===== config.mk =====
export PLATFORM = ihp-sg13g2
export DESIGN_NAME = key_debounce
export DESIGN_NICKNAME = d
export VERILOG_FILES = /design/src/rtl/key_debounce.sv
export SDC_FILE = /design/constraint.sdc
export NUM_CORES = 1
export LEC_CHECK = 0
export BUFFER_PORTS_ARGS = -buffer_cell sg13g2_buf_2
export CORE_MARGIN = 17
export CORE_UTILIZATION = 38
export CTS_BUF_LIST = sg13g2_buf_2
export CTS_CLUSTER_SIZE = 5
export DETAILED_ROUTE_END_ITERATION = 8
export PLACE_DENSITY = 0.59
export SKIP_LAST_GASP = 1
export SLEW_MARGIN = 5
export SYNTH_ARGS = -nofsm -noshare
export SYNTH_HDL_FRONTEND = slang
export SYNTH_SLANG_ARGS = --single-unit

===== constraint.sdc =====
create_clock -name clk -period 2.3 [get_ports clk]
set_clock_uncertainty 0.1 [all_clocks]
set_input_delay 0.115 -clock clk [delete_from_list [all_inputs] [get_ports clk]]
set_output_delay 0.115 -clock clk [all_outputs]
set_load 0.05 [all_outputs]

===== src/rtl/key_debounce.sv =====
// Key pad conditioner: 2-flop sync + stability-window FSM; long-press pulse built only with KEY_LONG_PRESS_EN.
// Press/release accepted DEBOUNCE_CYCLES+3 edges after the pad settles; no backpressure, outputs registered.
module key_debounce #(
    parameter int DEBOUNCE_CYCLES = 270000,
    parameter int LONG_CYCLES     = 27000000,
    parameter int KEY_ACTIVE_LOW  = 1,
    parameter int CNT_W           = 8
) (
    input  logic             clk,
    input  logic             rst_n,
    input  logic             key_in,
    output logic             key_level,
    output logic             key_press,
    output logic             key_release,
    output logic             key_long,
    output logic [CNT_W-1:0] press_count
);

    localparam int DW = (DEBOUNCE_CYCLES > 2) ? $clog2(DEBOUNCE_CYCLES) : 1;
    localparam logic [DW-1:0] D_MAX = DW'(DEBOUNCE_CYCLES - 1);

    generate
        if (DEBOUNCE_CYCLES < 2 || LONG_CYCLES < 2) begin : g_param_check
            $error("key_debounce: DEBOUNCE_CYCLES and LONG_CYCLES must be >= 2");
        end
    endgenerate

    typedef enum logic [1:0] {
        IDLE         = 2'd0,
        PRESS_WAIT   = 2'd1,
        HELD         = 2'd2,
        RELEASE_WAIT = 2'd3
    } state_t;

    state_t           r_state;
    logic             r_sync1;
    logic             r_sync2;
    logic [DW-1:0]    r_dcnt;
    logic             r_level;
    logic             r_press;
    logic             r_release;
    logic [CNT_W-1:0] r_count;
    logic             w_act;

    // Normalise the synchronised pad so that 1 always means pressed.
    assign w_act = (KEY_ACTIVE_LOW != 0) ? ~r_sync2 : r_sync2;

    always_ff @(posedge clk or negedge rst_n) begin
        if (!rst_n) begin
            r_sync1 <= (KEY_ACTIVE_LOW != 0);
            r_sync2 <= (KEY_ACTIVE_LOW != 0);
        end else begin
            r_sync1 <= key_in;
            r_sync2 <= r_sync1;
        end
    end

`ifdef KEY_LONG_PRESS_EN
    localparam int HW = (LONG_CYCLES > 2) ? $clog2(LONG_CYCLES) : 1;
    localparam logic [HW-1:0] H_MAX = HW'(LONG_CYCLES - 1);

    logic [HW-1:0] r_hcnt;
    logic          r_long_done;
    logic          r_long;

    assign key_long = r_long;
`else
    assign key_long = 1'b0;
`endif

    always_ff @(posedge clk or negedge rst_n) begin
        if (!rst_n) begin
            r_state     <= IDLE;
            r_dcnt      <= '0;
            r_level     <= 1'b0;
            r_press     <= 1'b0;
            r_release   <= 1'b0;
            r_count     <= '0;
`ifdef KEY_LONG_PRESS_EN
            r_hcnt      <= '0;
            r_long_done <= 1'b0;
            r_long      <= 1'b0;
`endif
        end else begin
            r_press   <= 1'b0;
            r_release <= 1'b0;
`ifdef KEY_LONG_PRESS_EN
            r_long    <= 1'b0;
`endif
            case (r_state)
                IDLE: begin
                    if (w_act) begin
                        r_state <= PRESS_WAIT;
                        r_dcnt  <= '0;
                    end
                end
                PRESS_WAIT: begin
                    if (!w_act) begin
                        r_state <= IDLE;
                    end else if (r_dcnt == D_MAX) begin
                        r_state     <= HELD;
                        r_level     <= 1'b1;
                        r_press     <= 1'b1;
                        r_count     <= r_count + 1'b1;
`ifdef KEY_LONG_PRESS_EN
                        r_hcnt      <= '0;
                        r_long_done <= 1'b0;
`endif
                    end else begin
                        r_dcnt <= r_dcnt + 1'b1;
                    end
                end
                HELD: begin
                    if (!w_act) begin
                        r_state <= RELEASE_WAIT;
                        r_dcnt  <= '0;
                    end
`ifdef KEY_LONG_PRESS_EN
                    // hcnt saturates at H_MAX so the long pulse fires once per press.
                    else if (r_hcnt == H_MAX) begin
                        if (!r_long_done) begin
                            r_long      <= 1'b1;
                            r_long_done <= 1'b1;
                        end
                    end else begin
                        r_hcnt <= r_hcnt + 1'b1;
                    end
`endif
                end
                RELEASE_WAIT: begin
                    if (w_act) begin
                        r_state <= HELD;
                    end else if (r_dcnt == D_MAX) begin
                        r_state   <= IDLE;
                        r_level   <= 1'b0;
                        r_release <= 1'b1;
                    end else begin
                        r_dcnt <= r_dcnt + 1'b1;
                    end
                end
                default: r_state <= IDLE;
            endcase
        end
    end

    assign key_level   = r_level;
    assign key_press   = r_press;
    assign key_release = r_release;
    assign press_count = r_count;

endmodule

==> results of run 1 <==
## worst max-delay path by stage
stage	end	from	slack (ps)	cells past startpoint
2_1_floorplan	press_count[2]	r_dcnt[0]	940	6
6_report	r_dcnt[18]	r_state[0]	640	6
3_3_place_gp	r_dcnt[10]	r_state[0]	730	6
3_5_place_dp	r_dcnt[18]	r_state[0]	670	6
4_1_cts	r_dcnt[10]	r_state[0]	640	6
5_1_grt	r_dcnt[10]	r_state[0]	490	6
## cells in the mapped netlist, types with 3 or more instances
master / n / share of area
sg13g2_a21oi_1: 3 / 0.0092
sg13g2_and2_1: 3 / 0.0092
sg13g2_and3_1: 3 / 0.013
sg13g2_and4_1: 4 / 0.020
sg13g2_dfrbpq_1: 34 / 0.56
sg13g2_inv_1: 9 / 0.017
sg13g2_nand2_1: 11 / 0.027
sg13g2_nand3_1: 12 / 0.037
sg13g2_nand4_1: 7 / 0.026
sg13g2_nor2_1: 17 / 0.042
sg13g2_nor2b_1: 5 / 0.015
sg13g2_nor3_1: 5 / 0.015
sg13g2_o21ai_1: 9 / 0.028
sg13g2_xnor2_1: 11 / 0.054
sg13g2_xor2_1: 11 / 0.054
## timing repair
item,in CTS,in global routing
endpoints found under the hold margin,4,0
resized for setup,0,0
hold buffers,2,0
## critical path, stage by stage (launching register included)
cell and delay [ps]:
sg13g2_dfrbpq_1 270, sg13g2_nor2b_1 170, sg13g2_nand4_1 250, sg13g2_nor3_2 280, sg13g2_nor3_1 200, sg13g2_buf_1 180
sg13g2_nor2_1 90
## final cells by class
type,instances,share of cell area
Sequential cell,34,0.518
Multi-Input combinational cell,111,0.366
Timing Repair Buffer,22,0.0627
Clock buffer,9,0.0254
Inverter,9,0.0152
Clock inverter,6,0.0102
Tie cell,1,0.00226
## flip-flops by register name, indices dropped and copies added, names as in the netlist
register,cells
key_level,1
r_sync2,1
key_press,1
r_state,2
r_dcnt,19
press_count,8
r_sync1,1
key_release,1
## logic make-up after synthesis
group / Yosys count / share of synthesized area
AND/OR/NAND/NOR: 72 / 0.228
flip-flops: 34 / 0.565
XOR/XNOR: 22 / 0.108
AO/OA/AOI/OAI: 15 / 0.0486
buffers and inverters: 13 / 0.0344
multiplexers: 2 / 0.0135
other: 1 / 0.00246
## report_power, final
group          internal (mW)  total [mW]  switching [mW]
Clock                 0.0846       0.225           0.140
Sequential             0.821       0.839          0.0183
Combinational         0.0170      0.0423          0.0253
## stage by stage
step | instance area, um^2 | instances | utilization | worst slack [ps] | power, mW
after floorplan | 2950 | 159 | - | 943 | 0.874
after global placement | 3070 | 175 | 0.422 | 727 | 0.890
after detailed placement | 3070 | 175 | 0.422 | 670 | 0.892
after CTS | 3210 | 192 | 0.442 | 643 | 1.11
after global routing | 3210 | 192 | 0.442 | 486 | 1.15
final | 3210 | 192 | 0.442 | 637 | 1.11
## routing by layer
metal	vias to the layer above	share of wire	global-route usage
Metal1	627	-	-
Metal3	24	0.45	0.0711
Metal2	538	0.53	0.119
Metal4	2	0.021	0.000960
Metal5	-	0.00023	0
==> report_table.html, run 1 <==
<table>
<tr><th>Metric</th><th>Value</th></tr>
<tr><th colspan="2">Clocking</th></tr>
<tr><td>CTS tree</td><td>done</td></tr>
<tr><td>Later-pin clock latency in the skew report</td><td>250 ps</td></tr>
<tr><td>CTS H-tree depth</td><td>3</td></tr>
<tr><td>Clock input transition at the sequential cells of the worst setup and hold paths</td><td>60 ps</td></tr>
<tr><td>Cell at the root of the clock tree</td><td>sg13g2_buf_2</td></tr>
<tr><td>CTS buffer count</td><td>9</td></tr>
<tr><td>Number of clock sinks seen by CTS</td><td>34</td></tr>
<tr><td>Setup repair bufs after CTS</td><td>0</td></tr>
<tr><td>Largest buffer count on any clock path</td><td>2</td></tr>
<tr><th colspan="2">Timing</th></tr>
<tr><td>Max-slew violation total from the final report</td><td>0</td></tr>
<tr><td>Tightest slew margin relative to the limit</td><td>0.841</td></tr>
<tr><td>Final critical path time including I/O delays and setup</td><td>1660 ps</td></tr>
<tr><td>Sum of negative setup slack</td><td>0 ps</td></tr>
<tr><td>Hold violation count in the final report</td><td>0</td></tr>
<tr><td>Final worst path period share</td><td>0.723</td></tr>
<tr><td>Least-Margin Pin Slew</td><td>397 ps</td></tr>
<tr><td>Maximum clock rate</td><td>0.601 GHz</td></tr>
<tr><td>Pins over their fanout limit</td><td>0</td></tr>
<tr><td>Setup-violating endpoint count in the final report</td><td>0</td></tr>
<tr><td>Setup repair after global routing missed its margin</td><td>no</td></tr>
<tr><td>Worst Hold Margin</td><td>103 ps</td></tr>
<tr><th colspan="2">Worst hold path</th></tr>
<tr><td>Worst min-delay path category</td><td>register to register</td></tr>
<tr><td>Hold path depth</td><td>0</td></tr>
<tr><td>Startpoint of the most critical hold path</td><td>r_sync1</td></tr>
<tr><td>Hold worst-path end</td><td>r_sync2</td></tr>
<tr><th colspan="2">Final layout</th></tr>
<tr><td>Total area of multi-input combinational cells</td><td>0.00118 mm^2</td></tr>
<tr><td>Fraction of final layout cells sized beyond drive strength 1</td><td>0.135</td></tr>
<tr><td>Commonest non-fill, non-tap cell in the layout</td><td>sg13g2_dfrbpq_1</td></tr>
<tr><td>Commonest non-fill, non-tap cells in the layout</td><td>sg13g2_dfrbpq_1, sg13g2_buf_2, sg13g2_nor2_1, sg13g2_inv_1, sg13g2_nand3_1</td></tr>
<tr><td>Filler cell count in the final layout</td><td>444</td></tr>
<tr><td>Layout net count</td><td>191</td></tr>
<tr><td>P&amp;R area growth vs syn</td><td>8.92%</td></tr>
<tr><td>ANT cells</td><td>0</td></tr>
<tr><td>Sequential Area</td><td>0.00167 mm^2</td></tr>
<tr><th colspan="2">Route</th></tr>
<tr><td>Post-route DRC violation count</td><td>0</td></tr>
<tr><td>Detailed Route Iter0 Violations</td><td>61</td></tr>
<tr><td>Metal4 WL</td><td>94 um</td></tr>
<tr><td>Routed wl Metal3</td><td>1980 um</td></tr>
<tr><td>Detail-routed net length per standard cell</td><td>22.8 um</td></tr>
<tr><td>Total vias in the final route</td><td>1191</td></tr>
<tr><td>Total length of routed wires</td><td>4380 um</td></tr>
<tr><td>Via density per instance</td><td>6.20</td></tr>
<tr><td>TritonRoute pass-1 iters</td><td>4</td></tr>
<tr><td>Antenna-violating nets left</td><td>0</td></tr>
<tr><td>WL Metal2</td><td>2300 um</td></tr>
<tr><th colspan="2">Die</th></tr>
<tr><td>Top Ports</td><td>15</td></tr>
<tr><td>Vertical die dimension</td><td>122 um</td></tr>
<tr><td>Initial standard-cell utilization of the core</td><td>0.406</td></tr>
<tr><td>Area of the die</td><td>0.0149 mm^2</td></tr>
<tr><td>Std cell rows</td><td>22</td></tr>
<tr><td>Core box area</td><td>0.00726 mm^2</td></tr>
<tr><td>Number of well-tap cells placed</td><td>0</td></tr>
<tr><td>Die boundary width</td><td>122 um</td></tr>
<tr><th colspan="2">Critical path</th></tr>
<tr><td>Required time reported for the critical path endpoint</td><td>2330 ps</td></tr>
<tr><td>Critical R2R Launch</td><td>r_state[0]</td></tr>
<tr><td>CP startpoint kind</td><td>register</td></tr>
<tr><td>Critical path class</td><td>register to register</td></tr>
<tr><td>CP max FO</td><td>8</td></tr>
<tr><td>Register-to-register setup slack</td><td>640 ps</td></tr>
<tr><td>FF-to-FF path depth</td><td>6</td></tr>
<tr><td>FF-to-FF End</td><td>r_dcnt[18]</td></tr>
<tr><td>Endpoint kind of the worst setup timing path</td><td>register</td></tr>
<tr><td>Signal arrival time at the worst endpoint</td><td>1690 ps</td></tr>
<tr><th colspan="2">Placement</th></tr>
<tr><td>HPWL after DPL</td><td>3200 um</td></tr>
<tr><td>Buffers on Ports</td><td>13</td></tr>
<tr><td>Final estimated routing congestion in global placement</td><td>0.455</td></tr>
<tr><th colspan="2">Synth</th></tr>
<tr><td>Avg Synthesized Cell Area</td><td>18.6 um^2</td></tr>
<tr><td>Number of cells produced by synthesis</td><td>159</td></tr>
<tr><td>Top FF cell, synth</td><td>sg13g2_dfrbpq_1</td></tr>
<tr><td>Post-synthesis instance area</td><td>0.00295 mm^2</td></tr>
<tr><td>Synthesized flop and latch total</td><td>34</td></tr>
<tr><td>Synth cell types</td><td>27</td></tr>
<tr><td>Synthesized Nets</td><td>162</td></tr>
<tr><td>Total number of yosys warnings</td><td>1</td></tr>
<tr><td>Sequential fraction of the synthesis area</td><td>0.565</td></tr>
<tr><th colspan="2">Global route</th></tr>
<tr><td>Via count of the first global-routing pass</td><td>1279</td></tr>
<tr><td>Total Routing Usage GR</td><td>0.0463</td></tr>
<tr><td>First-pass GRT wire length</td><td>7420 um</td></tr>
<tr><td>Pin count of the biggest net entering global routing</td><td>9</td></tr>
<tr><td>Congestion Overflow GR</td><td>0</td></tr>
<tr><td>Number of antenna violations at the first check in global routing</td><td>0</td></tr>
<tr><th colspan="2">Status</th></tr>
<tr><td>Outcome</td><td>finished, final reports clean</td></tr>
<tr><th colspan="2">Power and ir drop</th></tr>
<tr><td>Peak VDD IR</td><td>0.00178 V</td></tr>
<tr><td>Leakage component of the power</td><td>264 nW</td></tr>
<tr><td>Cell Pwr Density</td><td>344 mW/mm^2</td></tr>
<tr><th colspan="2">Job</th></tr>
<tr><td>Total of max-cap violations</td><td>0</td></tr>
</table>
(Power assumes the default switching activity.)
==> run 2, diff against run 1 <==
- PLACE_DENSITY: 0.59 -> 0.62
- clock period: 2.3 -> 1.4 ns (I/O delays scaled with it)
==> report_table.html, run 2 (synthesis gave the netlist of run 1 again) <==
<table>
<tr><th>Metric</th><th>Value</th></tr>
<tr><th colspan="2">Status</th></tr>
<tr><td>Outcome</td><td>finished, final reports clean</td></tr>
<tr><th colspan="2">Final layout</th></tr>
<tr><td>P&amp;R area growth vs syn</td><td>17.7%</td></tr>
<tr><td>Filler cell count in the final layout</td><td>442 (-0.45%)</td></tr>
<tr><td>ANT cells</td><td>0 (unchanged)</td></tr>
<tr><td>Top reg by flops</td><td>r_dcnt</td></tr>
<tr><td>Total area of multi-input combinational cells</td><td>0.00119 mm^2 (+1.1%)</td></tr>
<tr><td>Fraction of final layout cells sized beyond drive strength 1</td><td>0.167 (+0.0313)</td></tr>
<tr><td>Sequential Area</td><td>0.00167 mm^2 (+0.33%)</td></tr>
<tr><td>Commonest non-fill, non-tap cells in the layout</td><td>sg13g2_dfrbpq_1, sg13g2_buf_1, sg13g2_buf_2, sg13g2_nor2_1, sg13g2_inv_1</td></tr>
<tr><td>Layout net count</td><td>221 (+16%)</td></tr>
<tr><td>Final core utilization</td><td>0.478 (+0.0355)</td></tr>
<tr><td>Count of placed standard cells in the final layout, fillers left out</td><td>222 (+16%)</td></tr>
<tr><td>Max FFs per register</td><td>19 (unchanged)</td></tr>
<tr><td>Post-route cell area</td><td>0.00347 mm^2 (+8.0%)</td></tr>
<tr><th colspan="2">Critical path</th></tr>
<tr><td>Required time reported for the critical path endpoint</td><td>1440 ps (-890 ps)</td></tr>
<tr><td>Cell-by-cell trace of the critical path</td><td>and4_1 -&gt; nand3_1 -&gt; nor3_1 -&gt; nand4_1 -&gt; xnor2_1</td></tr>
<tr><td>Crit. Startpoint</td><td>r_dcnt[2]</td></tr>
<tr><td>Delay of the slowest critical-path stage</td><td>250 ps (-30 ps)</td></tr>
<tr><td>Critical R2R Launch</td><td>r_dcnt[2]</td></tr>
<tr><td>Cell with the largest stage delay on the worst path</td><td>sg13g2_nor3_1</td></tr>
<tr><td>Endpoint kind of the worst setup timing path</td><td>register</td></tr>
<tr><td>CP startpoint kind</td><td>register</td></tr>
<tr><td>CP max FO</td><td>6 (-2)</td></tr>
<tr><td>FF-to-FF path depth</td><td>5 (-1)</td></tr>
<tr><td>Critical path class</td><td>register to register</td></tr>
<tr><td>Signal arrival time at the worst endpoint</td><td>1360 ps (-330 ps)</td></tr>
<tr><th colspan="2">Route</th></tr>
<tr><td>TritonRoute pass-1 iters</td><td>4 (unchanged)</td></tr>
<tr><td>WL Metal2</td><td>2480 um (+7.7%)</td></tr>
<tr><td>Routed wl Metal3</td><td>2080 um (+4.7%)</td></tr>
<tr><td>Detailed Route Iter0 Violations</td><td>87 (+43%)</td></tr>
<tr><td>Post-route DRC violation count</td><td>0 (unchanged)</td></tr>
<tr><td>Total length of routed wires</td><td>4800 um (+9.5%)</td></tr>
<tr><td>Via density per instance</td><td>5.75 (-7.3%)</td></tr>
<tr><td>Metal4 WL</td><td>241 um (+160%)</td></tr>
<tr><td>Detail-routed net length per standard cell</td><td>21.6 um (-5.3%)</td></tr>
<tr><td>Highest routed layer</td><td>Metal4</td></tr>
<tr><td>Total vias in the final route</td><td>1276 (+7.1%)</td></tr>
<tr><td>Antenna-violating nets left</td><td>0 (unchanged)</td></tr>
<tr><th colspan="2">Clocking</th></tr>
<tr><td>Clock input transition at the sequential cells of the worst setup and hold paths</td><td>60 ps (about the same)</td></tr>
<tr><td>Cell at the root of the clock tree</td><td>sg13g2_buf_2</td></tr>
<tr><td>CTS tree</td><td>done</td></tr>
<tr><td>Later-pin clock latency in the skew report</td><td>260 ps (about the same)</td></tr>
<tr><td>Number of clock sinks seen by CTS</td><td>34 (unchanged)</td></tr>
<tr><td>Largest buffer count on any clock path</td><td>2 (unchanged)</td></tr>
<tr><td>CTS buffer count</td><td>9 (unchanged)</td></tr>
<tr><td>CTS H-tree depth</td><td>3 (unchanged)</td></tr>
<tr><th colspan="2">Timing</th></tr>
<tr><td>Maximum clock rate</td><td>0.758 GHz (+26%)</td></tr>
<tr><td>Pins over their fanout limit</td><td>0 (unchanged)</td></tr>
<tr><td>Post-route worst setup slack</td><td>80.1 ps (-557 ps)</td></tr>
<tr><td>Setup-violating endpoint count in the final report</td><td>0 (unchanged)</td></tr>
<tr><td>Least-Margin Pin Slew</td><td>249 ps (-149 ps)</td></tr>
<tr><td>Tightest slew margin relative to the limit</td><td>0.901 (+0.0594)</td></tr>
<tr><td>Worst Hold Margin</td><td>110 ps (+7.10 ps)</td></tr>
<tr><td>Hold violation count in the final report</td><td>0 (unchanged)</td></tr>
<tr><td>Sum of negative setup slack</td><td>0 ps (unchanged)</td></tr>
<tr><td>Final worst path period share</td><td>0.943 (+0.220)</td></tr>
<tr><td>Final critical path time including I/O delays and setup</td><td>1320 ps (-343 ps)</td></tr>
<tr><td>Max-slew violation total from the final report</td><td>0 (unchanged)</td></tr>
<tr><th colspan="2">Global route</th></tr>
<tr><td>Via count of the first global-routing pass</td><td>1308 (+2.3%)</td></tr>
<tr><td>Congestion Overflow GR</td><td>0 (unchanged)</td></tr>
<tr><td>Number of antenna violations at the first check in global routing</td><td>0 (unchanged)</td></tr>
<tr><td>First-pass GRT wire length</td><td>7730 um (+4.1%)</td></tr>
<tr><td>Pin count of the biggest net entering global routing</td><td>9 (unchanged)</td></tr>
<tr><td>Total Routing Usage GR</td><td>0.0497 (+0.00336)</td></tr>
<tr><th colspan="2">Power and ir drop</th></tr>
<tr><td>Leakage component of the power</td><td>249 nW (-5.8%)</td></tr>
<tr><td>Power Total</td><td>1.84 mW (+66%)</td></tr>
<tr><td>Cell Pwr Density</td><td>529 mW/mm^2 (+54%)</td></tr>
<tr><td>Peak VDD IR</td><td>0.00228 V (+28%)</td></tr>
<tr><th colspan="2">Die</th></tr>
<tr><td>Vertical die dimension</td><td>122 um (unchanged)</td></tr>
<tr><td>Core box area</td><td>0.00726 mm^2 (unchanged)</td></tr>
<tr><td>Std cell rows</td><td>22 (unchanged)</td></tr>
<tr><td>Area of the die</td><td>0.0149 mm^2 (unchanged)</td></tr>
<tr><td>Number of well-tap cells placed</td><td>0 (unchanged)</td></tr>
<tr><td>Top Ports</td><td>15 (unchanged)</td></tr>
<tr><td>Initial standard-cell utilization of the core</td><td>0.406 (unchanged)</td></tr>
<tr><td>Die boundary width</td><td>122 um (unchanged)</td></tr>
<tr><th colspan="2">Worst hold path</th></tr>
<tr><td>Startpoint of the most critical hold path</td><td>r_sync1</td></tr>
<tr><td>Worst min-delay path category</td><td>register to register</td></tr>
<tr><td>Hold path depth</td><td>0 (unchanged)</td></tr>
<tr><th colspan="2">Placement</th></tr>
<tr><td>Final estimated routing congestion in global placement</td><td>0.454 (about the same)</td></tr>
<tr><td>Placement Cell Area</td><td>0.00327 mm^2 (+6.7%)</td></tr>
<tr><td>HPWL after DPL</td><td>3480 um (+8.8%)</td></tr>
<tr><td>Post-Place Worst Slack</td><td>-2.37 ps (-672 ps)</td></tr>
<tr><td>Placed instance count</td><td>202 (+15%)</td></tr>
<tr><td>Buffers on Ports</td><td>13 (unchanged)</td></tr>
<tr><th colspan="2">Job</th></tr>
<tr><td>Total of max-cap violations</td><td>0 (unchanged)</td></tr>
</table>
## run 2: repair_timing
action | CTS | global route
endpoints found under the setup margin | 1 | 23
hold buffers | 2 | 0
pin swaps | 1 | 4
setup buffers | 0 | 3
endpoints found under the hold margin | 5 | 0
gates resized for setup | 0 | 7
## run 2: path summary, 6_finish.rpt
kind | slack, ps | end
max | 80 | press_count[7]
min | 110 | r_sync2
max reg2reg | 80 | press_count[7]
min reg2reg | 110 | r_sync2
max in group asynchronous | 440 | key_level
min in group asynchronous | 300 | r_dcnt[10]
## run 2: critical path: cells and delay by family, from the launching register on
kind	cells	cell delay, ps
and+or+nand+nor	4	770
xor gates and xnor gates	1	120
DFF	1	220
## run 2: power by group
group / internal, mW / switching [mW] / total [mW]
sequential: 1.35 / 0.0245 / 1.38
combinational: 0.0339 / 0.0499 / 0.0838
clock: 0.139 / 0.235 / 0.374
total: 1.53 / 0.309 / 1.84
## run 2: area by class of cell
class                      instances  share of cell area
clock buffer                       9              0.0235
inverter                           9              0.0141
timing repair buffer              52               0.127
tie                                1             0.00209
clock inverter                     6             0.00941
multi-input combinational        111               0.342
sequential                        34               0.481
## run 2: layer usage
layer	vias up	GRT usage
Metal5	-	0
Metal4	0	0.000640
Metal3	42	0.0771
Metal2	542	0.127
Metal1	692	-
==> run 3, diff against run 2 <==
- BUFFER_PORTS_ARGS: -buffer_cell sg13g2_buf_2 -> -buffer_cell sg13g2_buf_4
==> report_table.html, run 3 (synthesis gave the netlist of run 1 again) <==
<table>
<tr><th>Metric</th><th>Value</th></tr>
<tr><th colspan="2">Status</th></tr>
<tr><td>Outcome</td><td>finished, final reports clean</td></tr>
<tr><th colspan="2">Global route</th></tr>
<tr><td>Metal4 track utilization from global routing</td><td>0.000640 (unchanged)</td></tr>
<tr><td>First-pass GRT wire length</td><td>8000 um (+3.5%)</td></tr>
<tr><td>Most congested layer reported by global routing</td><td>Metal2</td></tr>
<tr><td>Pin count of the biggest net entering global routing</td><td>9 (unchanged)</td></tr>
<tr><td>GR Metal2 Demand/Resource</td><td>0.122 (-0.00448)</td></tr>
<tr><td>Metal3 Track Usage GR</td><td>0.0830 (+0.00593)</td></tr>
<tr><td>Number of antenna violations at the first check in global routing</td><td>0 (unchanged)</td></tr>
<tr><td>Congestion Overflow GR</td><td>0 (unchanged)</td></tr>
<tr><td>Via count of the first global-routing pass</td><td>1359 (+3.9%)</td></tr>
<tr><td>Total Routing Usage GR</td><td>0.0503 (+0.000699)</td></tr>
<tr><th colspan="2">Die</th></tr>
<tr><td>Die boundary width</td><td>122 um (unchanged)</td></tr>
<tr><td>Area of the die</td><td>0.0149 mm^2 (unchanged)</td></tr>
<tr><td>Core box area</td><td>0.00726 mm^2 (unchanged)</td></tr>
<tr><td>Top Ports</td><td>15 (unchanged)</td></tr>
<tr><td>Initial standard-cell utilization of the core</td><td>0.406 (unchanged)</td></tr>
<tr><td>Std cell rows</td><td>22 (unchanged)</td></tr>
<tr><td>Vertical die dimension</td><td>122 um (unchanged)</td></tr>
<tr><td>Number of well-tap cells placed</td><td>0 (unchanged)</td></tr>
<tr><th colspan="2">Critical path</th></tr>
<tr><td>Most used cell along the critical path</td><td>sg13g2_buf_2</td></tr>
<tr><td>Signal arrival time at the worst endpoint</td><td>1340 ps (-20 ps)</td></tr>
<tr><td>Register-to-register setup slack</td><td>90 ps (about the same)</td></tr>
<tr><td>Required time reported for the critical path endpoint</td><td>1430 ps (about the same)</td></tr>
<tr><td>Cell-by-cell trace of the critical path</td><td>nor2b_2 -&gt; nand4_1 -&gt; buf_2 -&gt; buf_1 -&gt; nor4_2 -&gt; buf_2 -&gt; nand3_1 -&gt; xnor2_1</td></tr>
<tr><td>Critical R2R Launch</td><td>r_state[0]</td></tr>
<tr><td>Cell with the largest stage delay on the worst path</td><td>sg13g2_dfrbpq_1</td></tr>
<tr><td>FF-to-FF End</td><td>press_count[2]</td></tr>
<tr><td>Delay of the slowest critical-path stage</td><td>190 ps (-60 ps)</td></tr>
<tr><td>CP startpoint kind</td><td>register</td></tr>
<tr><td>Endpoint kind of the worst setup timing path</td><td>register</td></tr>
<tr><td>CP max FO</td><td>4 (-2)</td></tr>
<tr><td>FF-to-FF path depth</td><td>8 (+3)</td></tr>
<tr><td>Critical path class</td><td>register to register</td></tr>
<tr><th colspan="2">Final layout</th></tr>
<tr><td>Sequential Area</td><td>0.00168 mm^2 (+0.33%)</td></tr>
<tr><td>Max FFs per register</td><td>19 (unchanged)</td></tr>
<tr><td>Final core utilization</td><td>0.492 (+0.0142)</td></tr>
<tr><td>Filler cell count in the final layout</td><td>429 (-2.9%)</td></tr>
<tr><td>Layout net count</td><td>224 (+1.4%)</td></tr>
<tr><td>Total area of multi-input combinational cells</td><td>0.00121 mm^2 (+1.5%)</td></tr>
<tr><td>Top reg by flops</td><td>r_dcnt</td></tr>
<tr><td>Commonest non-fill, non-tap cell in the layout</td><td>sg13g2_buf_1</td></tr>
<tr><td>P&amp;R area growth vs syn</td><td>21.2%</td></tr>
<tr><td>Fraction of final layout cells sized beyond drive strength 1</td><td>0.187 (+0.0200)</td></tr>
<tr><td>Count of placed standard cells in the final layout, fillers left out</td><td>225 (+1.4%)</td></tr>
<tr><td>ANT cells</td><td>0 (unchanged)</td></tr>
<tr><td>Commonest non-fill, non-tap cells in the layout</td><td>sg13g2_buf_1, sg13g2_dfrbpq_1, sg13g2_nor2_1, sg13g2_inv_1, sg13g2_buf_2</td></tr>
<tr><th colspan="2">Worst hold path</th></tr>
<tr><td>Startpoint of the most critical hold path</td><td>r_sync1</td></tr>
<tr><td>Hold path depth</td><td>0 (unchanged)</td></tr>
<tr><td>Hold worst-path end</td><td>r_sync2</td></tr>
<tr><td>Worst min-delay path category</td><td>register to register</td></tr>
<tr><th colspan="2">Timing</th></tr>
<tr><td>Max-slew violation total from the final report</td><td>0 (unchanged)</td></tr>
<tr><td>Pins over their fanout limit</td><td>0 (unchanged)</td></tr>
<tr><td>Final critical path time including I/O delays and setup</td><td>1310 ps (-7.29 ps)</td></tr>
<tr><td>Hold violation count in the final report</td><td>0 (unchanged)</td></tr>
<tr><td>Maximum clock rate</td><td>0.762 GHz (+0.56%)</td></tr>
<tr><td>Least-Margin Pin Slew</td><td>233 ps (-15.9 ps)</td></tr>
<tr><td>Post-route worst setup slack</td><td>87.4 ps (+7.29 ps)</td></tr>
<tr><td>Setup-violating endpoint count in the final report</td><td>0 (unchanged)</td></tr>
<tr><td>Tightest slew margin relative to the limit</td><td>0.907 (+0.00633)</td></tr>
<tr><td>Setup repair after global routing missed its margin</td><td>yes</td></tr>
<tr><td>Final worst path period share</td><td>0.938 (-0.00520)</td></tr>
<tr><th colspan="2">Power and ir drop</th></tr>
<tr><td>Switching share of power</td><td>0.165 (-0.00363)</td></tr>
<tr><td>Internal portion of total power</td><td>1.53 mW (+0.59%)</td></tr>
<tr><td>Peak VDD IR</td><td>0.00402 V (+76%)</td></tr>
<tr><td>Combinational power share</td><td>0.052 (+0.006)</td></tr>
<tr><td>Leakage component of the power</td><td>245 nW (-1.4%)</td></tr>
<tr><td>Reg power frac</td><td>0.750 (about the same)</td></tr>
<tr><td>Clock power frac</td><td>0.198 (-0.006)</td></tr>
<tr><td>Net switching power of the design</td><td>303 uW (-2.0%)</td></tr>
<tr><td>Cell Pwr Density</td><td>514 mW/mm^2 (-2.7%)</td></tr>
<tr><th colspan="2">Placement</th></tr>
<tr><td>Final estimated routing congestion in global placement</td><td>0.463 (+1.8%)</td></tr>
<tr><td>Post-Place Worst Slack</td><td>5.02 ps (+7.39 ps)</td></tr>
<tr><td>Placed instance count</td><td>199 (-1.5%)</td></tr>
<tr><td>HPWL after DPL</td><td>3580 um (+3.0%)</td></tr>
<tr><td>Buffers on Ports</td><td>13 (unchanged)</td></tr>
<tr><th colspan="2">Route</th></tr>
<tr><td>Post-route DRC violation count</td><td>0 (unchanged)</td></tr>
<tr><td>Detail-routed net length per standard cell</td><td>22.2 um (+2.9%)</td></tr>
<tr><td>Antenna-violating nets left</td><td>0 (unchanged)</td></tr>
<tr><td>Total vias in the final route</td><td>1286 (+0.78%)</td></tr>
<tr><td>Detailed Route Iter0 Violations</td><td>100 (+15%)</td></tr>
<tr><td>TritonRoute pass-1 iters</td><td>4 (unchanged)</td></tr>
<tr><td>Total length of routed wires</td><td>5000 um (+4.3%)</td></tr>
<tr><td>Via density per instance</td><td>5.72 (-0.56%)</td></tr>
<tr><th colspan="2">Clocking</th></tr>
<tr><td>Number of clock sinks seen by CTS</td><td>34 (unchanged)</td></tr>
<tr><td>CTS H-tree depth</td><td>3 (unchanged)</td></tr>
<tr><td>Clock input transition at the sequential cells of the worst setup and hold paths</td><td>60 ps (about the same)</td></tr>
<tr><td>Later-pin clock latency in the skew report</td><td>240 ps (-20 ps)</td></tr>
<tr><td>Largest buffer count on any clock path</td><td>2 (unchanged)</td></tr>
<tr><td>CTS buffer count</td><td>9 (unchanged)</td></tr>
<tr><td>Cell at the root of the clock tree</td><td>sg13g2_buf_2</td></tr>
<tr><td>CTS tree</td><td>done</td></tr>
<tr><th colspan="2">Job</th></tr>
<tr><td>Total of max-cap violations</td><td>0 (unchanged)</td></tr>
</table>
-- run 3: cell types whose count changed in the layout (fill, tap and decap cells not counted), sizes merged --
cell  previous run  this run
buf             59        62
-- run 3: worst max path at each step --
stage	start	slack [ps]	to	cells after the start
after global placement	r_dcnt[2]	40	r_dcnt[11]	7
after floorplan	r_dcnt[0]	40	press_count[2]	6
after CTS	r_dcnt[2]	8	r_dcnt[17]	6
after detailed placement	r_state[0]	5	press_count[7]	6
final	r_state[0]	90	press_count[2]	8
after global routing	r_dcnt[3]	-10	press_count[7]	5
-- run 3: area by class of cell --
class | instances | share of cell area
clock inverter | 6 | 0.00914
tie | 1 | 0.00203
inverter | 9 | 0.0137
sequential | 34 | 0.469
timing repair buffer | 55 | 0.146
clock buffer | 9 | 0.0228
multi-input combinational | 111 | 0.338
-- run 3: per-stage QoR --
step	instance area [um^2]	total power, mW	hold WS, ps	setup TNS (ps)
after floorplan	2950	1.44	20.8	0
after global placement	3310	1.47	85.6	0
after detailed placement	3310	1.47	85.3	0
after CTS	3470	1.83	101	0
after global routing	3570	1.92	110	-13.7
final	3570	1.84	101	0
-- run 3: worst max-delay path, delay by kind of cell, from the launching register on --
family | cells | cell delay, ps
flops | 1 | 190
simple gates | 4 | 490
buf+inv | 3 | 320
xor+xnor | 1 | 100
-- run 3: what timing repair did --
item	4_1_cts	5_1_grt
setup endpoints to repair	1	23
pin swaps	0	6
gates resized for setup	1	14
setup buffers	0	9
cloned	0	0
hold buffers	2	0
hold endpoints to repair	2	0
-- run 3: power by group through the flow --
stage	Combinational (mW)	Clock (mW)	Sequential [mW]
after floorplan	0.0436	0	1.39
after global placement	0.0770	0	1.39
after detailed placement	0.0793	0	1.39
after CTS	0.0838	0.380	1.37
after global routing	0.107	0.429	1.38
final	0.0963	0.364	1.38
-- run 3: per-layer routing --
layer	wire (um)	part of all wire
Metal4	168	0.034
Metal3	2160	0.43
Metal2	2670	0.53
Metal5	0	0
